File: src/rtl/osiris_pkg.sv
// Shared state encoding and default parameter values for the memory port arbiter.
package osiris_pkg;

  localparam int unsigned DEF_DATA_WIDTH    = 32;
  localparam int unsigned DEF_ADDR_WIDTH    = 32;
  localparam int unsigned DEF_TIMEOUT       = 255;
  localparam int unsigned DEF_DM_STREAK_MAX = 4;

  typedef enum logic [1:0] {
    IDLE   = 2'b00,
    BUS_IF = 2'b01,
    BUS_DM = 2'b10
  } arb_state_e;

endpackage

File: src/rtl/arb_timeout_cnt.sv
// Bus-cycle wait counter: cleared at grant, counts wait cycles, flags expiry.
module arb_timeout_cnt import osiris_pkg::*; #(
  parameter int unsigned TIMEOUT = DEF_TIMEOUT
) (
  input  logic clk,
  input  logic rst,
  input  logic i_clr,
  input  logic i_en,
  output logic o_expired
);

  localparam int unsigned  CW    = (TIMEOUT < 1) ? 1 : $clog2(TIMEOUT + 1);
  localparam logic [CW-1:0] LIMIT = CW'(TIMEOUT);

  logic [CW-1:0] r_cnt;

  // Count wait cycles; hold at the limit so expiry stays up until the next clear.
  always_ff @(posedge clk or posedge rst) begin
    if (rst) begin
      r_cnt <= '0;
    end else if (i_clr) begin
      r_cnt <= '0;
    end else if (i_en && (r_cnt != LIMIT)) begin
      r_cnt <= r_cnt + CW'(1);
    end
  end

  assign o_expired = (r_cnt == LIMIT);

endmodule

File: src/rtl/mem_port_arbiter.sv
// Two-requester (fetch/data) arbiter onto a single Wishbone master port.
// Data wins ties until it has starved a waiting fetch DM_STREAK_MAX times.
module mem_port_arbiter import osiris_pkg::*; #(
  parameter int unsigned DATA_WIDTH    = DEF_DATA_WIDTH,
  parameter int unsigned ADDR_WIDTH    = DEF_ADDR_WIDTH,
  parameter int unsigned TIMEOUT       = DEF_TIMEOUT,
  parameter int unsigned DM_STREAK_MAX = DEF_DM_STREAK_MAX
) (
  input  logic                    clk,
  input  logic                    rst,
  input  logic                    i_if_req,
  input  logic [ADDR_WIDTH-1:0]   i_if_addr,
  output logic                    o_if_ack,
  input  logic                    i_dm_req,
  input  logic                    i_dm_we,
  input  logic [DATA_WIDTH/8-1:0] i_dm_sel,
  input  logic [ADDR_WIDTH-1:0]   i_dm_addr,
  input  logic [DATA_WIDTH-1:0]   i_dm_wdata,
  output logic                    o_dm_ack,
  output logic [DATA_WIDTH-1:0]   o_rdata,
  output logic                    o_err,
  output logic                    wb_cyc_o,
  output logic                    wb_stb_o,
  output logic                    wb_we_o,
  output logic [DATA_WIDTH/8-1:0] wb_sel_o,
  output logic [ADDR_WIDTH-1:0]   wb_adr_o,
  output logic [DATA_WIDTH-1:0]   wb_dat_o,
  input  logic [DATA_WIDTH-1:0]   wb_dat_i,
  input  logic                    wb_ack_i,
  input  logic                    wb_err_i
);

  localparam int unsigned   SW         = DATA_WIDTH / 8;
  localparam int unsigned   KW         = (DM_STREAK_MAX < 1) ? 1 : $clog2(DM_STREAK_MAX + 1);
  localparam logic [KW-1:0] STREAK_MAX = KW'(DM_STREAK_MAX);

  arb_state_e              r_state, w_state_next;
  logic [KW-1:0]           r_streak, w_streak_next;
  logic                    r_cyc, r_we;
  logic [SW-1:0]           r_sel;
  logic [ADDR_WIDTH-1:0]   r_adr;
  logic [DATA_WIDTH-1:0]   r_dat;
  logic                    w_bus, w_done, w_expired;
  logic                    w_grant_if, w_grant_dm, w_grant;

  assign w_bus   = (r_state != IDLE);
  // A bus cycle ends on slave ack, slave error or wait-counter expiry.
  assign w_done  = w_bus && (wb_ack_i || wb_err_i || w_expired);
  assign w_grant = w_grant_if || w_grant_dm;

  arb_timeout_cnt #(
    .TIMEOUT (TIMEOUT)
  ) u_timeout (
    .clk       (clk),
    .rst       (rst),
    .i_clr     (w_grant),
    .i_en      (w_bus && !wb_ack_i && !wb_err_i),
    .o_expired (w_expired)
  );

  // State register and starvation streak counter.
  always_ff @(posedge clk or posedge rst) begin
    if (rst) begin
      r_state  <= IDLE;
      r_streak <= '0;
    end else begin
      r_state  <= w_state_next;
      r_streak <= w_streak_next;
    end
  end

  // Next state, grant decision, streak update and requester-side outputs.
  always_comb begin
    w_state_next  = r_state;
    w_streak_next = r_streak;
    w_grant_if    = 1'b0;
    w_grant_dm    = 1'b0;
    o_if_ack      = 1'b0;
    o_dm_ack      = 1'b0;
    o_err         = 1'b0;
    o_rdata       = '0;
    case (r_state)
      IDLE: begin
        if (i_dm_req && !(i_if_req && (r_streak == STREAK_MAX))) begin
          w_grant_dm   = 1'b1;
          w_state_next = BUS_DM;
          if (!i_if_req) begin
            w_streak_next = '0;
          end else if (r_streak != STREAK_MAX) begin
            w_streak_next = r_streak + KW'(1);
          end
        end else if (i_if_req) begin
          w_grant_if    = 1'b1;
          w_state_next  = BUS_IF;
          w_streak_next = '0;
        end
      end
      BUS_IF, BUS_DM: begin
        if (w_done) begin
          w_state_next = IDLE;
          o_if_ack     = (r_state == BUS_IF);
          o_dm_ack     = (r_state == BUS_DM);
          // Slave error beats ack; a bare expiry is also an error.
          o_err        = wb_err_i || !wb_ack_i;
          if (wb_ack_i || wb_err_i) begin
            o_rdata = wb_dat_i;
          end
        end
      end
      default: w_state_next = IDLE;
    endcase
  end

  // Wishbone request registers: loaded at grant, frozen for the whole bus cycle.
  always_ff @(posedge clk or posedge rst) begin
    if (rst) begin
      r_cyc <= 1'b0;
      r_we  <= 1'b0;
      r_sel <= '0;
      r_adr <= '0;
      r_dat <= '0;
    end else if (w_grant_dm) begin
      r_cyc <= 1'b1;
      r_we  <= i_dm_we;
      r_sel <= i_dm_sel;
      r_adr <= i_dm_addr;
      r_dat <= i_dm_wdata;
    end else if (w_grant_if) begin
      r_cyc <= 1'b1;
      r_we  <= 1'b0;
      r_sel <= '1;
      r_adr <= i_if_addr;
      r_dat <= '0;
    end else if (w_done) begin
      r_cyc <= 1'b0;
      r_we  <= 1'b0;
    end
  end

  assign wb_cyc_o = r_cyc;
  assign wb_stb_o = r_cyc;
  assign wb_we_o  = r_we;
  assign wb_sel_o = r_sel;
  assign wb_adr_o = r_adr;
  assign wb_dat_o = r_dat;

endmodule
File: config.mk
export PLATFORM = asap7
export DESIGN_NAME = mem_port_arbiter
export DESIGN_NICKNAME = d
export VERILOG_FILES = /design/src/rtl/osiris_pkg.sv /design/src/rtl/arb_timeout_cnt.sv /design/src/rtl/mem_port_arbiter.sv
export SDC_FILE = /design/constraint.sdc
export NUM_CORES = 1
export LEC_CHECK = 0
export BUFFER_PORTS_ARGS = -buffer_cell BUFx4_ASAP7_75t_R
export CORE_MARGIN = 1
export CORE_UTILIZATION = 53
export CORNER = TC
export DETAILED_ROUTE_END_ITERATION = 12
export GPL_ROUTABILITY_DRIVEN = 0
export PLACE_DENSITY = 0.86
export SYNTH_ARGS = -nofsm -noshare
export SYNTH_HDL_FRONTEND = slang
export SYNTH_SLANG_ARGS = --single-unit
File: constraint.sdc
# times in ps, capacitances in fF
create_clock -name clk -period 700 [get_ports clk]
set_input_delay 140 -clock clk [delete_from_list [all_inputs] [get_ports clk]]
set_output_delay 140 -clock clk [all_outputs]
set_load 1 [all_outputs]
# ---- Word-level counts from Yosys, hierarchy flattened
# Index checks and enable logic that the tools add are counted.
dict set report totals {
  output_inout_bits 106
  memories 0
  inputBits 139
  elab_cells 76
  regBits 83
  rom_bits 0
  latch_bits 0
  ram_bits 0
}
dict set report op_classes {
  addsub 2
  n_bitwise 0
  eq_ne 9
  n_mux 35
  n_reduce_logical 22
  magnitude_cmp 0
  shift 0
  div_mod_pow 0
  n_mul 0
}
# op count
set ops {}
lappend ops {{$mux W32} 7}
lappend ops {{$mux W1} 16}
lappend ops {{$mux W8} 2}
lappend ops {{$mux W3} 4}
lappend ops {{$add A8 B1 Y8 const B} 1}
lappend ops {{$eq A8 B8 Y1 const B} 1}
lappend ops {{$mux W4} 2}
lappend ops {{$ne A8 B8 Y1 const B} 1}
lappend ops {{$reduce_bool A2 Y1} 4}
lappend ops {{$logic_and A1 B1 Y1} 6}
lappend ops {{$mux W2} 3}
lappend ops {{$ne A3 B3 Y1 const B} 2}
lappend ops {{$logic_or A1 B1 Y1} 4}
lappend ops {{$pmux W2 S2} 1}
lappend ops {{$add A3 B1 Y3 const B} 1}
lappend ops {{$eq A3 B3 Y1 const B} 1}
lappend ops {{$logic_not A1 Y1} 3}
lappend ops {{$ne A3 B2 Y1 const B} 1}
lappend ops {{$reduce_and A3 Y1} 1}
lappend ops {{$reduce_bool A3 Y1} 1}
lappend ops {{$eq A2 B1 Y1 const B} 1}
lappend ops {{$eq A2 B2 Y1 const B} 1}
lappend ops {{$logic_not A2 Y1} 1}
lappend ops {{$ne A2 B2 Y1 const B} 1}
lappend ops {{other kinds (2)} 2}

# ---- Depth between registers and ports, before layout
# Gate-level depths: netlist (run 1).
dict set report depth {
  word_depth 8
  depth_mapped 6
}

# ---- Cells and area by module
# A second synthesis (run 1) with hierarchy kept.
dict set report hier_totals {
  hier_cells 436
  hier_area_um2 62.432
}
# module seq_area_each_um2 area_each_um2 n_inst cells_per_inst
set by_module_without_submodules {}
lappend by_module_without_submodules {mem_port_arbiter 28.431 55.462 1 390}
lappend by_module_without_submodules {arb_timeout_cnt 3.033 6.969 1 46}

# ---- Worst setup path before layout (run 1)
# Ideal clock, no wire load.
dict set report synth_path {
  path_type {input to output}
  startpoint {in wb_ack_i}
  endpoint {out o_rdata[10]}
  cell_stages 3
  arrival_ps 219.2
  path_buffers 1
  path_slack_ps 340.8
  cell_sequence {OA21x2 > BUFx2 > AND2x2}
}
dict set report synth_between {
  elab_chain_len 5
  elab_cells_between_ends 6
  classes_between {mux (3); reduce/logical (3)}
}
# element line_no
set synth_lines {}
lappend synth_lines {{start: declaration} mem_port_arbiter.sv:29} ;# input logic wb_ack_i,
lappend synth_lines {{$logic_or A1 B1 Y1 (*)} {mem_port_arbiter.sv:48, mem_port_arbiter.sv:105}}
lappend synth_lines {{$logic_or A1 B1 Y1} mem_port_arbiter.sv:48} ;# assign w_done = w_bus && (wb_ack_i || wb_err_i || w_expired);
lappend synth_lines {{$logic_and A1 B1 Y1} mem_port_arbiter.sv:48}
lappend synth_lines {{$mux W32 (*)} mem_port_arbiter.sv:99} ;# if (w_done) begin
lappend synth_lines {{$mux W32 (*)} mem_port_arbiter.sv:82} ;# case (r_state)
lappend synth_lines {{end: declaration} mem_port_arbiter.sv:20} ;# output logic [DATA_WIDTH-1:0] o_rdata,
# Every way passes the cells marked *; elsewhere a longest branch is shown, timed or not.

# ---- Final worst setup path (run 1)
dict set report layout_path {
  startpoint {reg r_state[0]}
  endpoint {out o_rdata[9]}
}
dict set report layout_between {
  elab_chain_len 4
  elab_cells_between_ends 7
  classes_between {eq/ne (2); mux (2); reduce/logical (3)}
}
# element line_no
set layout_lines {}
lappend layout_lines {{start: declaration} mem_port_arbiter.sv:37} ;# arb_state_e r_state, w_state_next;
lappend layout_lines {{start signal: assignment} mem_port_arbiter.sv:67} ;# r_state <= w_state_next;
lappend layout_lines {{$reduce_bool A2 Y1} mem_port_arbiter.sv:46} ;# assign w_bus = (r_state != IDLE);
lappend layout_lines {{$logic_and A1 B1 Y1} mem_port_arbiter.sv:48}
lappend layout_lines {{$mux W32} mem_port_arbiter.sv:99}
lappend layout_lines {{$mux W32 (*)} mem_port_arbiter.sv:82}
# Marked as above.

==> results of run 1 <==
[flip-flops by register name, summed over array words and instances (netlist names)]
| signal | cells |
|---|---|
| r_streak | 3 |
| wb_we_o | 1 |
| wb_dat_o | 32 |
| wb_cyc_o | 1 |
| u_timeout.r_cnt | 8 |
| wb_sel_o | 4 |
| r_state | 2 |
| wb_adr_o | 32 |
[synthesized netlist by cell type]
master,instances
AND2x2_ASAP7_75t_R,101
DFFASRHQNx1_ASAP7_75t_R,83
INVx1_ASAP7_75t_R,83
NAND2x1_ASAP7_75t_R,36
AO32x1_ASAP7_75t_R,35
OA31x2_ASAP7_75t_R,33
BUFx2_ASAP7_75t_R,24
OA21x2_ASAP7_75t_R,11
AO21x1_ASAP7_75t_R,10
OR3x1_ASAP7_75t_R,9
BUFx3_ASAP7_75t_R,8
NOR2x1_ASAP7_75t_R,8
AND3x1_ASAP7_75t_R,7
OA211x2_ASAP7_75t_R,5
OAI21x1_ASAP7_75t_R,4
AND4x1_ASAP7_75t_R,3
OR4x1_ASAP7_75t_R,2
AND2x4_ASAP7_75t_R,1
AO31x2_ASAP7_75t_R,1
AOI211x1_ASAP7_75t_R,1
OR2x2_ASAP7_75t_R,1
TIEHIx1_ASAP7_75t_R,1
XOR2x2_ASAP7_75t_R,1
[worst min path at each step]
| stage | endpoint | slack, ps | cells after the start |
|---|---|---|---|
| after floorplan | u_timeout.r_cnt[7] | 59 | 1 |
| after global placement | u_timeout.r_cnt[7] | 62 | 1 |
| after detailed placement | u_timeout.r_cnt[7] | 62 | 1 |
| after CTS | u_timeout.r_cnt[7] | 61 | 1 |
| after global routing | u_timeout.r_cnt[7] | 63 | 1 |
| final | u_timeout.r_cnt[7] | 62 | 1 |
[routing by layer]
metal  track usage, %  routed length (um)
M7                  0                   0
M6                  0                   0
M5               6.13                 148
M4               4.77                 199
M3               23.6                 819
M2               24.3                 535
[critical path, stage by stage, from the launching register on]
cell and delay [ps]:
DFFASRHQNx1_ASAP7_75t_R 96, XOR2x2_ASAP7_75t_R 50, OA21x2_ASAP7_75t_R 59, AND2x2_ASAP7_75t_R 37
BUFx4_ASAP7_75t_R 24
[metrics by stage]
step	worst slack [ps]	instance area (um^2)	hold slack, ps	total power [uW]
after floorplan	341	70.9	59.2	339
after global placement	269	96.0	62.3	445
after detailed placement	264	96.0	62.0	450
after CTS	220	97.9	61.5	541
after global routing	205	97.9	63.5	557
final	220	97.9	61.9	539
[logic make-up after synthesis]
kind of cell              synth area share, %
and+or+nand+nor                          22.0
DFF                                      46.7
AOI/OAI and AO/OA                        21.9
other                                  0.0650
buffers and inverters                    9.03
xor gates and xnor gates                0.238
[power breakdown]
| group | switching (uW) | internal (uW) | total [uW] | leakage, uW |
|---|---|---|---|---|
| clock | 45.2 | 48.5 | 93.7 | 0.00237 |
| combinational | 98.7 | 150 | 248 | 0.0585 |
| sequential | 23.6 | 173 | 197 | 0.0142 |
[cells in the final DEF, fill, tap and decap left out]
cell type	n
AND2x2_ASAP7_75t_R	101
AND2x4_ASAP7_75t_R	1
AND3x1_ASAP7_75t_R	7
AND4x1_ASAP7_75t_R	3
AO21x1_ASAP7_75t_R	10
AO31x2_ASAP7_75t_R	1
AO32x1_ASAP7_75t_R	35
AOI211x1_ASAP7_75t_R	1
BUFx10_ASAP7_75t_R	3
BUFx2_ASAP7_75t_R	2
BUFx3_ASAP7_75t_R	3
BUFx4_ASAP7_75t_R	253
BUFx8_ASAP7_75t_R	1
DFFASRHQNx1_ASAP7_75t_R	83
INVx1_ASAP7_75t_R	82
INVx2_ASAP7_75t_R	1
NAND2x1_ASAP7_75t_R	36
NOR2x1_ASAP7_75t_R	8
OA211x2_ASAP7_75t_R	5
OA21x2_ASAP7_75t_R	11
OA31x2_ASAP7_75t_R	33
OAI21x1_ASAP7_75t_R	4
OR2x2_ASAP7_75t_R	1
OR3x1_ASAP7_75t_R	9
OR4x1_ASAP7_75t_R	2
TIEHIx1_ASAP7_75t_R	83
XOR2x2_ASAP7_75t_R	1
[cell type report]
type / count / area (um^2)
flip-flops and latches: 83 / 31.5
well taps: 82 / 2.39
clock buffers: 15 / 1.85
tie cells: 83 / 3.63
repair buffers: 247 / 25.2
inverters: 83 / 3.65
multi-input cells: 269 / 29.7
fillers: 629 / 26.4
==> impl_table.tex, run 1 <==
\begin{tabular}{lr}
\hline
Metric & Value \\
\hline
\multicolumn{2}{l}{\textbf{Logic synthesis}} \\
Dominant cells by area after synthesis & DFFASRHQNx1\_ASAP7\_75t\_R (47\%), AND2x2\_ASAP7\_75t\_R (13\%), OA31x2\_ASAP7\_75t\_R (11\%), AO32x1\_ASAP7\_75t\_R (6.1\%), INVx1\_ASAP7\_75t\_R (5.4\%) \\
Seq cells post-synth & 83 \\
Post-synthesis cell count & 468 \\
Leading area contributor after synthesis & DFFASRHQNx1\_ASAP7\_75t\_R \\
Post-synthesis instance area & 67.3 um\^{}2 \\
Mean instance size in the synthesized netlist & 0.144 um\^{}2 \\
Yosys warning total & 1 \\
Share of synthesized area occupied by flip-flops and latches & 46.7\% \\
Portion of synthesized cell area occupied by the leading cell type & 46.7\% \\
Synth cell types & 23 \\
\multicolumn{2}{l}{\textbf{Setup path}} \\
Worst-case reg-to-reg path depth & 4 \\
Endpoint kind of the worst setup timing path & output port \\
Worst setup path class & register to output port \\
Worst-path fanout max & 32 \\
Worst EP required & 560 ps \\
Sort of element at the start of the critical path & register \\
CP arrival & 340 ps \\
End of the worst register-to-register path & wb\_adr\_o[21] \\
Start point of the critical path & r\_state[0] \\
Origin of the critical flop-to-flop path & r\_state[1] \\
Worst R2R Setup Slack & 322 ps \\
Capture point of the worst path & o\_rdata[9] \\
\multicolumn{2}{l}{\textbf{Clock tree}} \\
Total CTS buffers & 9 \\
Hold-fix buffers at CTS & 0 \\
Number of buffers inserted by post-CTS setup repair & 0 \\
CTS Sinks & 83 \\
Resized Gates After CTS & 0 \\
Latest clock arrival within the worst-skew pair & 64 ps \\
Root buffer cell & BUFx4\_ASAP7\_75t\_R \\
Maximum buffer depth of the clock tree & 2 \\
Clock slew seen by the registers of the worst setup and hold paths & 24 ps \\
Clock tree from TritonCTS & done \\
Number of H-tree levels & 3 \\
\multicolumn{2}{l}{\textbf{Floorplan}} \\
Core area & 124 um\^{}2 \\
Die Wd & 13.3 um \\
Total Die Area & 176 um\^{}2 \\
I/O pin count & 245 \\
Initial Utilization & 54.2\% \\
Number of core rows & 41 \\
Vertical die dimension & 13.3 um \\
\multicolumn{2}{l}{\textbf{Run status}} \\
Result of the run & finished, final reports clean \\
\multicolumn{2}{l}{\textbf{Global routing}} \\
Largest net degree at the start of global routing & 69 \\
First-pass GRT wire length & 2710 um \\
Via count of the first global-routing pass & 5418 \\
Remaining global-route overflow & 0 \\
Global routing usage summed across all routing layers & 11.9\% \\
\multicolumn{2}{l}{\textbf{Placement}} \\
Total placed cells including tap cells & 847 \\
Half-perimeter wire length of the detailed placement result & 1340 um \\
IO Port Bufs & 244 \\
\multicolumn{2}{l}{\textbf{STA}} \\
Maximum achievable frequency & 2080 MHz \\
Worst rel slew slack & 23.3\% \\
Total negative slack & 0 ps \\
Final Cycle Share & 68.6\% \\
Count of final setup violators & 0 \\
Setup clock skew after layout & 4.47 ps \\
Tmin final & 480 ps \\
Final Hold Violating Endpoints & 0 \\
Transition time at the pin with the least slew margin & 245 ps \\
Setup repair after global routing missed its margin & no \\
Max Slew Vio Count & 0 \\
\multicolumn{2}{l}{\textbf{Pwr}} \\
Worst-case vdd ir drop & 3430 uV \\
Pwr per Cell Area & 5500 nW/um\^{}2 \\
Static leakage power & 0.0750 uW \\
\multicolumn{2}{l}{\textbf{Hold path}} \\
Hold Path Class & register to register \\
Hold path startpoint & u\_timeout.r\_cnt[7] \\
\multicolumn{2}{l}{\textbf{Routing}} \\
Drt first pass iters & 3 \\
Number of remaining DRC errors & 0 \\
Detail-routed net length per standard cell & 1.98 um \\
Drt via density & 6.34 \\
Via Count & 5463 \\
Iteration-0 DRC Markers & 171 \\
Residual antenna-violating net count after detailed routing & 0 \\
Detailed Route WL & 1700 um \\
\multicolumn{2}{l}{\textbf{Cells and area}} \\
Net count reported at finish & 915 \\
Fraction of layout cells with a size suffix above 1 & 53.5\% \\
Core Util, Final & 78.7\% \\
Non-filler cells in the finished layout & 862 \\
Signed area change from the synthesized netlist to the final layout & 45.4\% \\
Number of antenna repair diodes & 0 \\
\multicolumn{2}{l}{\textbf{Run}} \\
Max-capacitance violation count & 0 \\
\hline
\end{tabular}
Power figures use the tool's default switching activity.
==> inputs of run 2 (changes only) <==
--- a/config.mk
+++ b/config.mk
@@ -7,11 +7,11 @@
 export LEC_CHECK = 0
 export BUFFER_PORTS_ARGS = -buffer_cell BUFx4_ASAP7_75t_R
 export CORE_MARGIN = 1
-export CORE_UTILIZATION = 53
+export CORE_UTILIZATION = 49
 export CORNER = TC
 export DETAILED_ROUTE_END_ITERATION = 12
 export GPL_ROUTABILITY_DRIVEN = 0
-export PLACE_DENSITY = 0.86
+export PLACE_DENSITY = 0.81
 export SYNTH_ARGS = -nofsm -noshare
 export SYNTH_HDL_FRONTEND = slang
 export SYNTH_SLANG_ARGS = --single-unit
==> constraint.sdc (replaced) <==
# times in ps, capacitances in fF
create_clock -name clk -period 443 [get_ports clk]
set_input_delay 88.6 -clock clk [delete_from_list [all_inputs] [get_ports clk]]
set_output_delay 88.6 -clock clk [all_outputs]
set_load 1 [all_outputs]
==> impl_table.tex, run 2 (synthesized netlist as in run 1, its figures left out) <==
\begin{tabular}{lr}
\hline
Metric & Value \\
\hline
\multicolumn{2}{l}{\textbf{Clock tree}} \\
Latest clock arrival within the worst-skew pair & 65 ps \\
Total CTS buffers & 9 \\
Hold-fix buffers at CTS & 0 \\
Maximum buffer depth of the clock tree & 2 \\
Clock slew seen by the registers of the worst setup and hold paths & 25 ps \\
Clock tree from TritonCTS & done \\
CTS Sinks & 83 \\
Number of H-tree levels & 3 \\
Number of buffers inserted by post-CTS setup repair & 0 \\
Root buffer cell & BUFx4\_ASAP7\_75t\_R \\
Resized Gates After CTS & 0 \\
\multicolumn{2}{l}{\textbf{Hold path}} \\
Hold path startpoint & i\_dm\_we \\
Worst-case hold path end point & wb\_we\_o \\
Cell depth of the worst min-delay path & 2 \\
Hold Path Class & input pin to register \\
\multicolumn{2}{l}{\textbf{Setup path}} \\
Number of cells on the critical path & 4 \\
Category of cells accounting for the largest share of critical-path delay & flip-flops \\
Worst setup path class & register to output port \\
End of the worst register-to-register path & u\_timeout.r\_cnt[3] \\
CP arrival & 337 ps \\
Sort of element at the start of the critical path & register \\
Worst-case reg-to-reg path depth & 5 \\
Buffer and inverter count on the worst path & 1 \\
Cell-by-cell trace of the critical path & XOR2x2 -> OA21x2 -> AND2x2 -> BUFx4 \\
Origin of the critical flop-to-flop path & r\_state[0] \\
Worst EP required & 354 ps \\
Cell type of the slowest stage on the worst timing path & DFFASRHQNx1\_ASAP7\_75t\_R \\
Maximum single-stage delay on the critical path & 94 ps \\
Endpoint kind of the worst setup timing path & output port \\
Start point of the critical path & r\_state[0] \\
Worst-path fanout max & 32 \\
Worst R2R Setup Slack & 124 ps \\
\multicolumn{2}{l}{\textbf{STA}} \\
Transition time at the pin with the least slew margin & 185 ps \\
Final worst slack & 17.3 ps \\
Count of final setup violators & 0 \\
Worst rel slew slack & 42.1\% \\
Max Slew Vio Count & 0 \\
Setup repair after global routing missed its margin & no \\
Setup clock skew after layout & 4.82 ps \\
Maximum achievable frequency & 2350 MHz \\
Tmin final & 426 ps \\
Final Hold Violating Endpoints & 0 \\
Total negative slack & 0 ps \\
Final Cycle Share & 96.1\% \\
\multicolumn{2}{l}{\textbf{Cells and area}} \\
Layout Cell Area excl Fill & 98.5 um\^{}2 \\
Net count reported at finish & 917 \\
Most frequent standard cell in the layout excluding fill and tap cells & BUFx4\_ASAP7\_75t\_R \\
Signed area change from the synthesized netlist to the final layout & 46.3\% \\
Most frequent cells in the layout & BUFx4\_ASAP7\_75t\_R (253), AND2x2\_ASAP7\_75t\_R (101), DFFASRHQNx1\_ASAP7\_75t\_R (83), TIEHIx1\_ASAP7\_75t\_R (83), INVx1\_ASAP7\_75t\_R (82) \\
Fraction of layout cells with a size suffix above 1 & 53.6\% \\
Number of antenna repair diodes & 0 \\
\multicolumn{2}{l}{\textbf{Placement}} \\
Pre-CTS worst setup slack & 91.8 ps \\
Dpl cell area & 96.5 um\^{}2 \\
Half-perimeter wire length of the detailed placement result & 1380 um \\
IO Port Bufs & 244 \\
\multicolumn{2}{l}{\textbf{Routing}} \\
Via Count & 5474 \\
Wl on M2 & 603 um \\
Drt via density & 6.30 \\
Total length of routed M4 wires & 184 um \\
Total length of routed M3 wires & 823 um \\
Number of remaining DRC errors & 0 \\
Drt first pass iters & 4 \\
Residual antenna-violating net count after detailed routing & 0 \\
Top Metal Used & M5 \\
Iteration-0 DRC Markers & 173 \\
Detail-routed net length per standard cell & 2.03 um \\
Detailed Route WL & 1760 um \\
\multicolumn{2}{l}{\textbf{Pwr}} \\
Worst-case vdd ir drop & 4140 uV \\
Pwr per Cell Area & 8720 nW/um\^{}2 \\
Static leakage power & 0.0758 uW \\
\multicolumn{2}{l}{\textbf{Floorplan}} \\
Total Die Area & 188 um\^{}2 \\
I/O pin count & 245 \\
Core area & 135 um\^{}2 \\
Initial Utilization & 49.7\% \\
Number of core rows & 43 \\
Die Wd & 13.7 um \\
Vertical die dimension & 13.7 um \\
\multicolumn{2}{l}{\textbf{Global routing}} \\
Via count of the first global-routing pass & 5309 \\
Global routing usage summed across all routing layers & 11.5\% \\
Largest net degree at the start of global routing & 58 \\
Remaining global-route overflow & 0 \\
First-pass GRT wire length & 2750 um \\
\multicolumn{2}{l}{\textbf{Run status}} \\
Result of the run & finished, final reports clean \\
\multicolumn{2}{l}{\textbf{Run}} \\
Max-capacitance violation count & 0 \\
\hline
\end{tabular}
==> run 2: cell count changes in the layout (fill, tap and decap cells not counted), sizes merged <==
cell	delta
INV	+2
BUF	+1
==> run 2: worst max path at each step <==
stage	end	slack [ps]
5_1_grt	o_rdata[24]	5
4_1_cts	o_rdata[3]	18
3_3_place_gp	o_rdata[0]	99
2_1_floorplan	r_state[0]	137
3_5_place_dp	o_rdata[3]	92
6_report	o_rdata[3]	17
==> run 2: cell type report <==
class                      count  area, um^2
clock buffer                  14        1.88
clock inverter                 2       0.146
fill                         689        36.9
inverter                      83        3.65
multi-input combinational    269        29.7
sequential                    83        31.5
tap                           86        2.51
tie                           83        3.63
timing repair buffer         249        25.5
==> run 2: report_power, final <==
part           switching, uW  internal (uW)
logic                    157            237
clock network           74.3           81.5
registers               36.2            273
total                    268            592
==> run 2: through the flow <==
| step | cells | power (uW) | hold slack [ps] | util, % |
|---|---|---|---|---|
| 2_1_floorplan | 550 | 535 | 59.2 | - |
| 3_3_place_gp | 853 | 705 | 61.6 | 71.3 |
| 3_5_place_dp | 853 | 711 | 62.0 | 71.3 |
| 4_1_cts | 869 | 865 | 46.9 | 72.8 |
| 5_1_grt | 869 | 892 | 42.6 | 72.8 |
| 6_report | 869 | 860 | 47.9 | 72.8 |
==> run 2: layer usage <==
layer | up-vias | global-route usage [%]
M1 | 2064 | -
M2 | 2849 | 23.6
M3 | 416 | 22.0
M4 | 145 | 4.77
M5 | 0 | 6.30
M6 | 0 | 0
M7 | - | 0
==> inputs of run 3 (changes only) <==
==> constraint.sdc (replaced) <==
# times in ps, capacitances in fF
create_clock -name clk -period 425 [get_ports clk]
set_input_delay 85 -clock clk [delete_from_list [all_inputs] [get_ports clk]]
set_output_delay 85 -clock clk [all_outputs]
set_load 1 [all_outputs]
==> impl_table.tex, run 3 (synthesized netlist as in run 1, its figures left out) <==
\begin{tabular}{lr}
\hline
Metric & Value \\
\hline
\multicolumn{2}{l}{\textbf{Setup path}} \\
Endpoint kind of the worst setup timing path & output port \\
Worst setup path class & register to output port \\
Worst-path fanout max & 32 \\
Category of cells accounting for the largest share of critical-path delay & flip-flops \\
CP arrival & 307 ps \\
Cell-by-cell trace of the critical path & XOR2x2 -> OA21x2 -> AND2x2 -> BUFx4 \\
Cell type of the slowest stage on the worst timing path & DFFASRHQNx1\_ASAP7\_75t\_R \\
Buffer and inverter count on the worst path & 1 \\
Sort of element at the start of the critical path & register \\
Maximum single-stage delay on the critical path & 73 ps \\
End of the worst register-to-register path & wb\_adr\_o[21] \\
Worst EP required & 340 ps \\
Worst-case reg-to-reg path depth & 6 \\
Origin of the critical flop-to-flop path & r\_state[0] \\
Worst R2R Setup Slack & 98 ps \\
\multicolumn{2}{l}{\textbf{Global routing}} \\
Remaining global-route overflow & 0 \\
Global routing usage summed across all routing layers & 11.3\% \\
Largest net degree at the start of global routing & 56 \\
First-pass GRT wire length & 2740 um \\
Via count of the first global-routing pass & 5266 \\
\multicolumn{2}{l}{\textbf{Routing}} \\
Number of remaining DRC errors & 0 \\
Total length of routed M4 wires & 175 um \\
Detail-routed net length per standard cell & 2.02 um \\
Iteration-0 DRC Markers & 142 \\
Drt via density & 6.32 \\
Total length of routed M3 wires & 830 um \\
Residual antenna-violating net count after detailed routing & 0 \\
Wl on M2 & 622 um \\
Via Count & 5515 \\
Detailed Route WL & 1760 um \\
Drt first pass iters & 4 \\
\multicolumn{2}{l}{\textbf{Clock tree}} \\
CTS Sinks & 83 \\
Total CTS buffers & 9 \\
Number of H-tree levels & 3 \\
Maximum buffer depth of the clock tree & 2 \\
Clock slew seen by the registers of the worst setup and hold paths & 27 ps \\
Latest clock arrival within the worst-skew pair & 64 ps \\
Hold-fix buffers at CTS & 0 \\
Root buffer cell & BUFx4\_ASAP7\_75t\_R \\
Clock tree from TritonCTS & done \\
\multicolumn{2}{l}{\textbf{Floorplan}} \\
Core area & 135 um\^{}2 \\
Total Die Area & 188 um\^{}2 \\
Number of core rows & 43 \\
Vertical die dimension & 13.7 um \\
Initial Utilization & 49.7\% \\
I/O pin count & 245 \\
Die Wd & 13.7 um \\
\multicolumn{2}{l}{\textbf{Placement}} \\
IO Port Bufs & 244 \\
Dpl cell area & 96.6 um\^{}2 \\
Half-perimeter wire length of the detailed placement result & 1380 um \\
Total placed cells including tap cells & 854 \\
\multicolumn{2}{l}{\textbf{Cells and area}} \\
Most frequent cells in the layout & BUFx4\_ASAP7\_75t\_R (253), AND2x2\_ASAP7\_75t\_R (101), DFFASRHQNx1\_ASAP7\_75t\_R (83), TIEHIx1\_ASAP7\_75t\_R (83), INVx1\_ASAP7\_75t\_R (82) \\
Fraction of layout cells with a size suffix above 1 & 53.8\% \\
Signed area change from the synthesized netlist to the final layout & 46.4\% \\
Layout Cell Area excl Fill & 98.6 um\^{}2 \\
Most frequent standard cell in the layout excluding fill and tap cells & BUFx4\_ASAP7\_75t\_R \\
Non-filler cells in the finished layout & 872 \\
Net count reported at finish & 920 \\
Filler Cells Inserted & 697 \\
Number of antenna repair diodes & 0 \\
\multicolumn{2}{l}{\textbf{STA}} \\
Tmin final & 392 ps \\
Final Cycle Share & 92.2\% \\
Worst rel slew slack & 52.0\% \\
Max Slew Vio Count & 0 \\
Maximum achievable frequency & 2550 MHz \\
Setup clock skew after layout & 5.07 ps \\
Transition time at the pin with the least slew margin & 154 ps \\
Final Hold Violating Endpoints & 0 \\
Count of final setup violators & 0 \\
Setup repair after global routing missed its margin & no \\
Total negative slack & 0 ps \\
Worst hold margin & 46.1 ps \\
\multicolumn{2}{l}{\textbf{Pwr}} \\
Static leakage power & 0.0758 uW \\
Pwr per Cell Area & 8960 nW/um\^{}2 \\
Worst-case vdd ir drop & 3680 uV \\
Power, Total & 883 uW \\
\multicolumn{2}{l}{\textbf{Hold path}} \\
Hold path startpoint & i\_dm\_wdata[11] \\
Hold Path Class & input pin to register \\
Cell depth of the worst min-delay path & 2 \\
Worst-case hold path end point & wb\_dat\_o[11] \\
\multicolumn{2}{l}{\textbf{Run}} \\
Max-capacitance violation count & 0 \\
\multicolumn{2}{l}{\textbf{Run status}} \\
Result of the run & finished, final reports clean \\
\hline
\end{tabular}
==> run 3: changes by cell type in the layout (fill, tap and decap cells not counted), sizes merged <==
cell	before	now
BUF	263	265
INV	85	86
==> run 3: metrics by stage <==
step | utilization [%] | setup slack [ps]
2_1_floorplan | - | 123
3_3_place_gp | 71.3 | 83.8
3_5_place_dp | 71.3 | 77.2
4_1_cts | 72.7 | 4.85
5_1_grt | 72.8 | 20.6
6_report | 72.8 | 33.0
==> run 3: how the worst max path moves through the flow <==
| stage | slack, ps | endpoint | start | cells past startpoint |
|---|---|---|---|---|
| finish | 33 | o_rdata[2] | r_state[0] | 4 |
| global route | 21 | o_rdata[2] | r_state[0] | 4 |
| CTS | 5 | o_rdata[2] | r_state[0] | 4 |
| detailed placement | 77 | o_rdata[2] | r_state[0] | 4 |
| global placement | 84 | o_rdata[0] | r_state[0] | 4 |
| floorplan | 123 | r_state[0] | rst | 1 |
==> run 3: power by group <==
group / switching [uW] / leakage [uW] / internal [uW]
clock network: 77.8 / 0.00223 / 70.7
logic: 166 / 0.0593 / 248
registers: 35.8 / 0.0142 / 285
==> run 3: metal layers <==
| layer | vias to the layer above | global-route usage [%] | share of wire (%) |
|---|---|---|---|
| M4 | 146 | 3.89 | 9.9 |
| M1 | 2070 | - | - |
| M5 | 0 | 5.76 | 7.6 |
| M3 | 400 | 22.1 | 47 |
| M7 | - | 0 | 0 |
| M6 | 0 | 0 | 0 |
| M2 | 2899 | 24.1 | 35 |
==> run 3: what timing repair did <==
item / 4_1_cts / 5_1_grt
setup buffers: 0 / 2
endpoints found under the setup margin: 0 / 32
gates resized for setup: 0 / 0
==> run 3: cell type report <==
class / instances / area [um^2] / share of cell area, %
clock buffers: 13 / 1.57 / 1.60
flip-flops and latches: 83 / 31.5 / 31.9
clock inverters: 3 / 0.219 / 0.222
multi-input cells: 269 / 29.7 / 30.2
repair buffers: 252 / 25.8 / 26.2
tie cells: 83 / 3.63 / 3.68
inverters: 83 / 3.65 / 3.70
well taps: 86 / 2.51 / 2.54
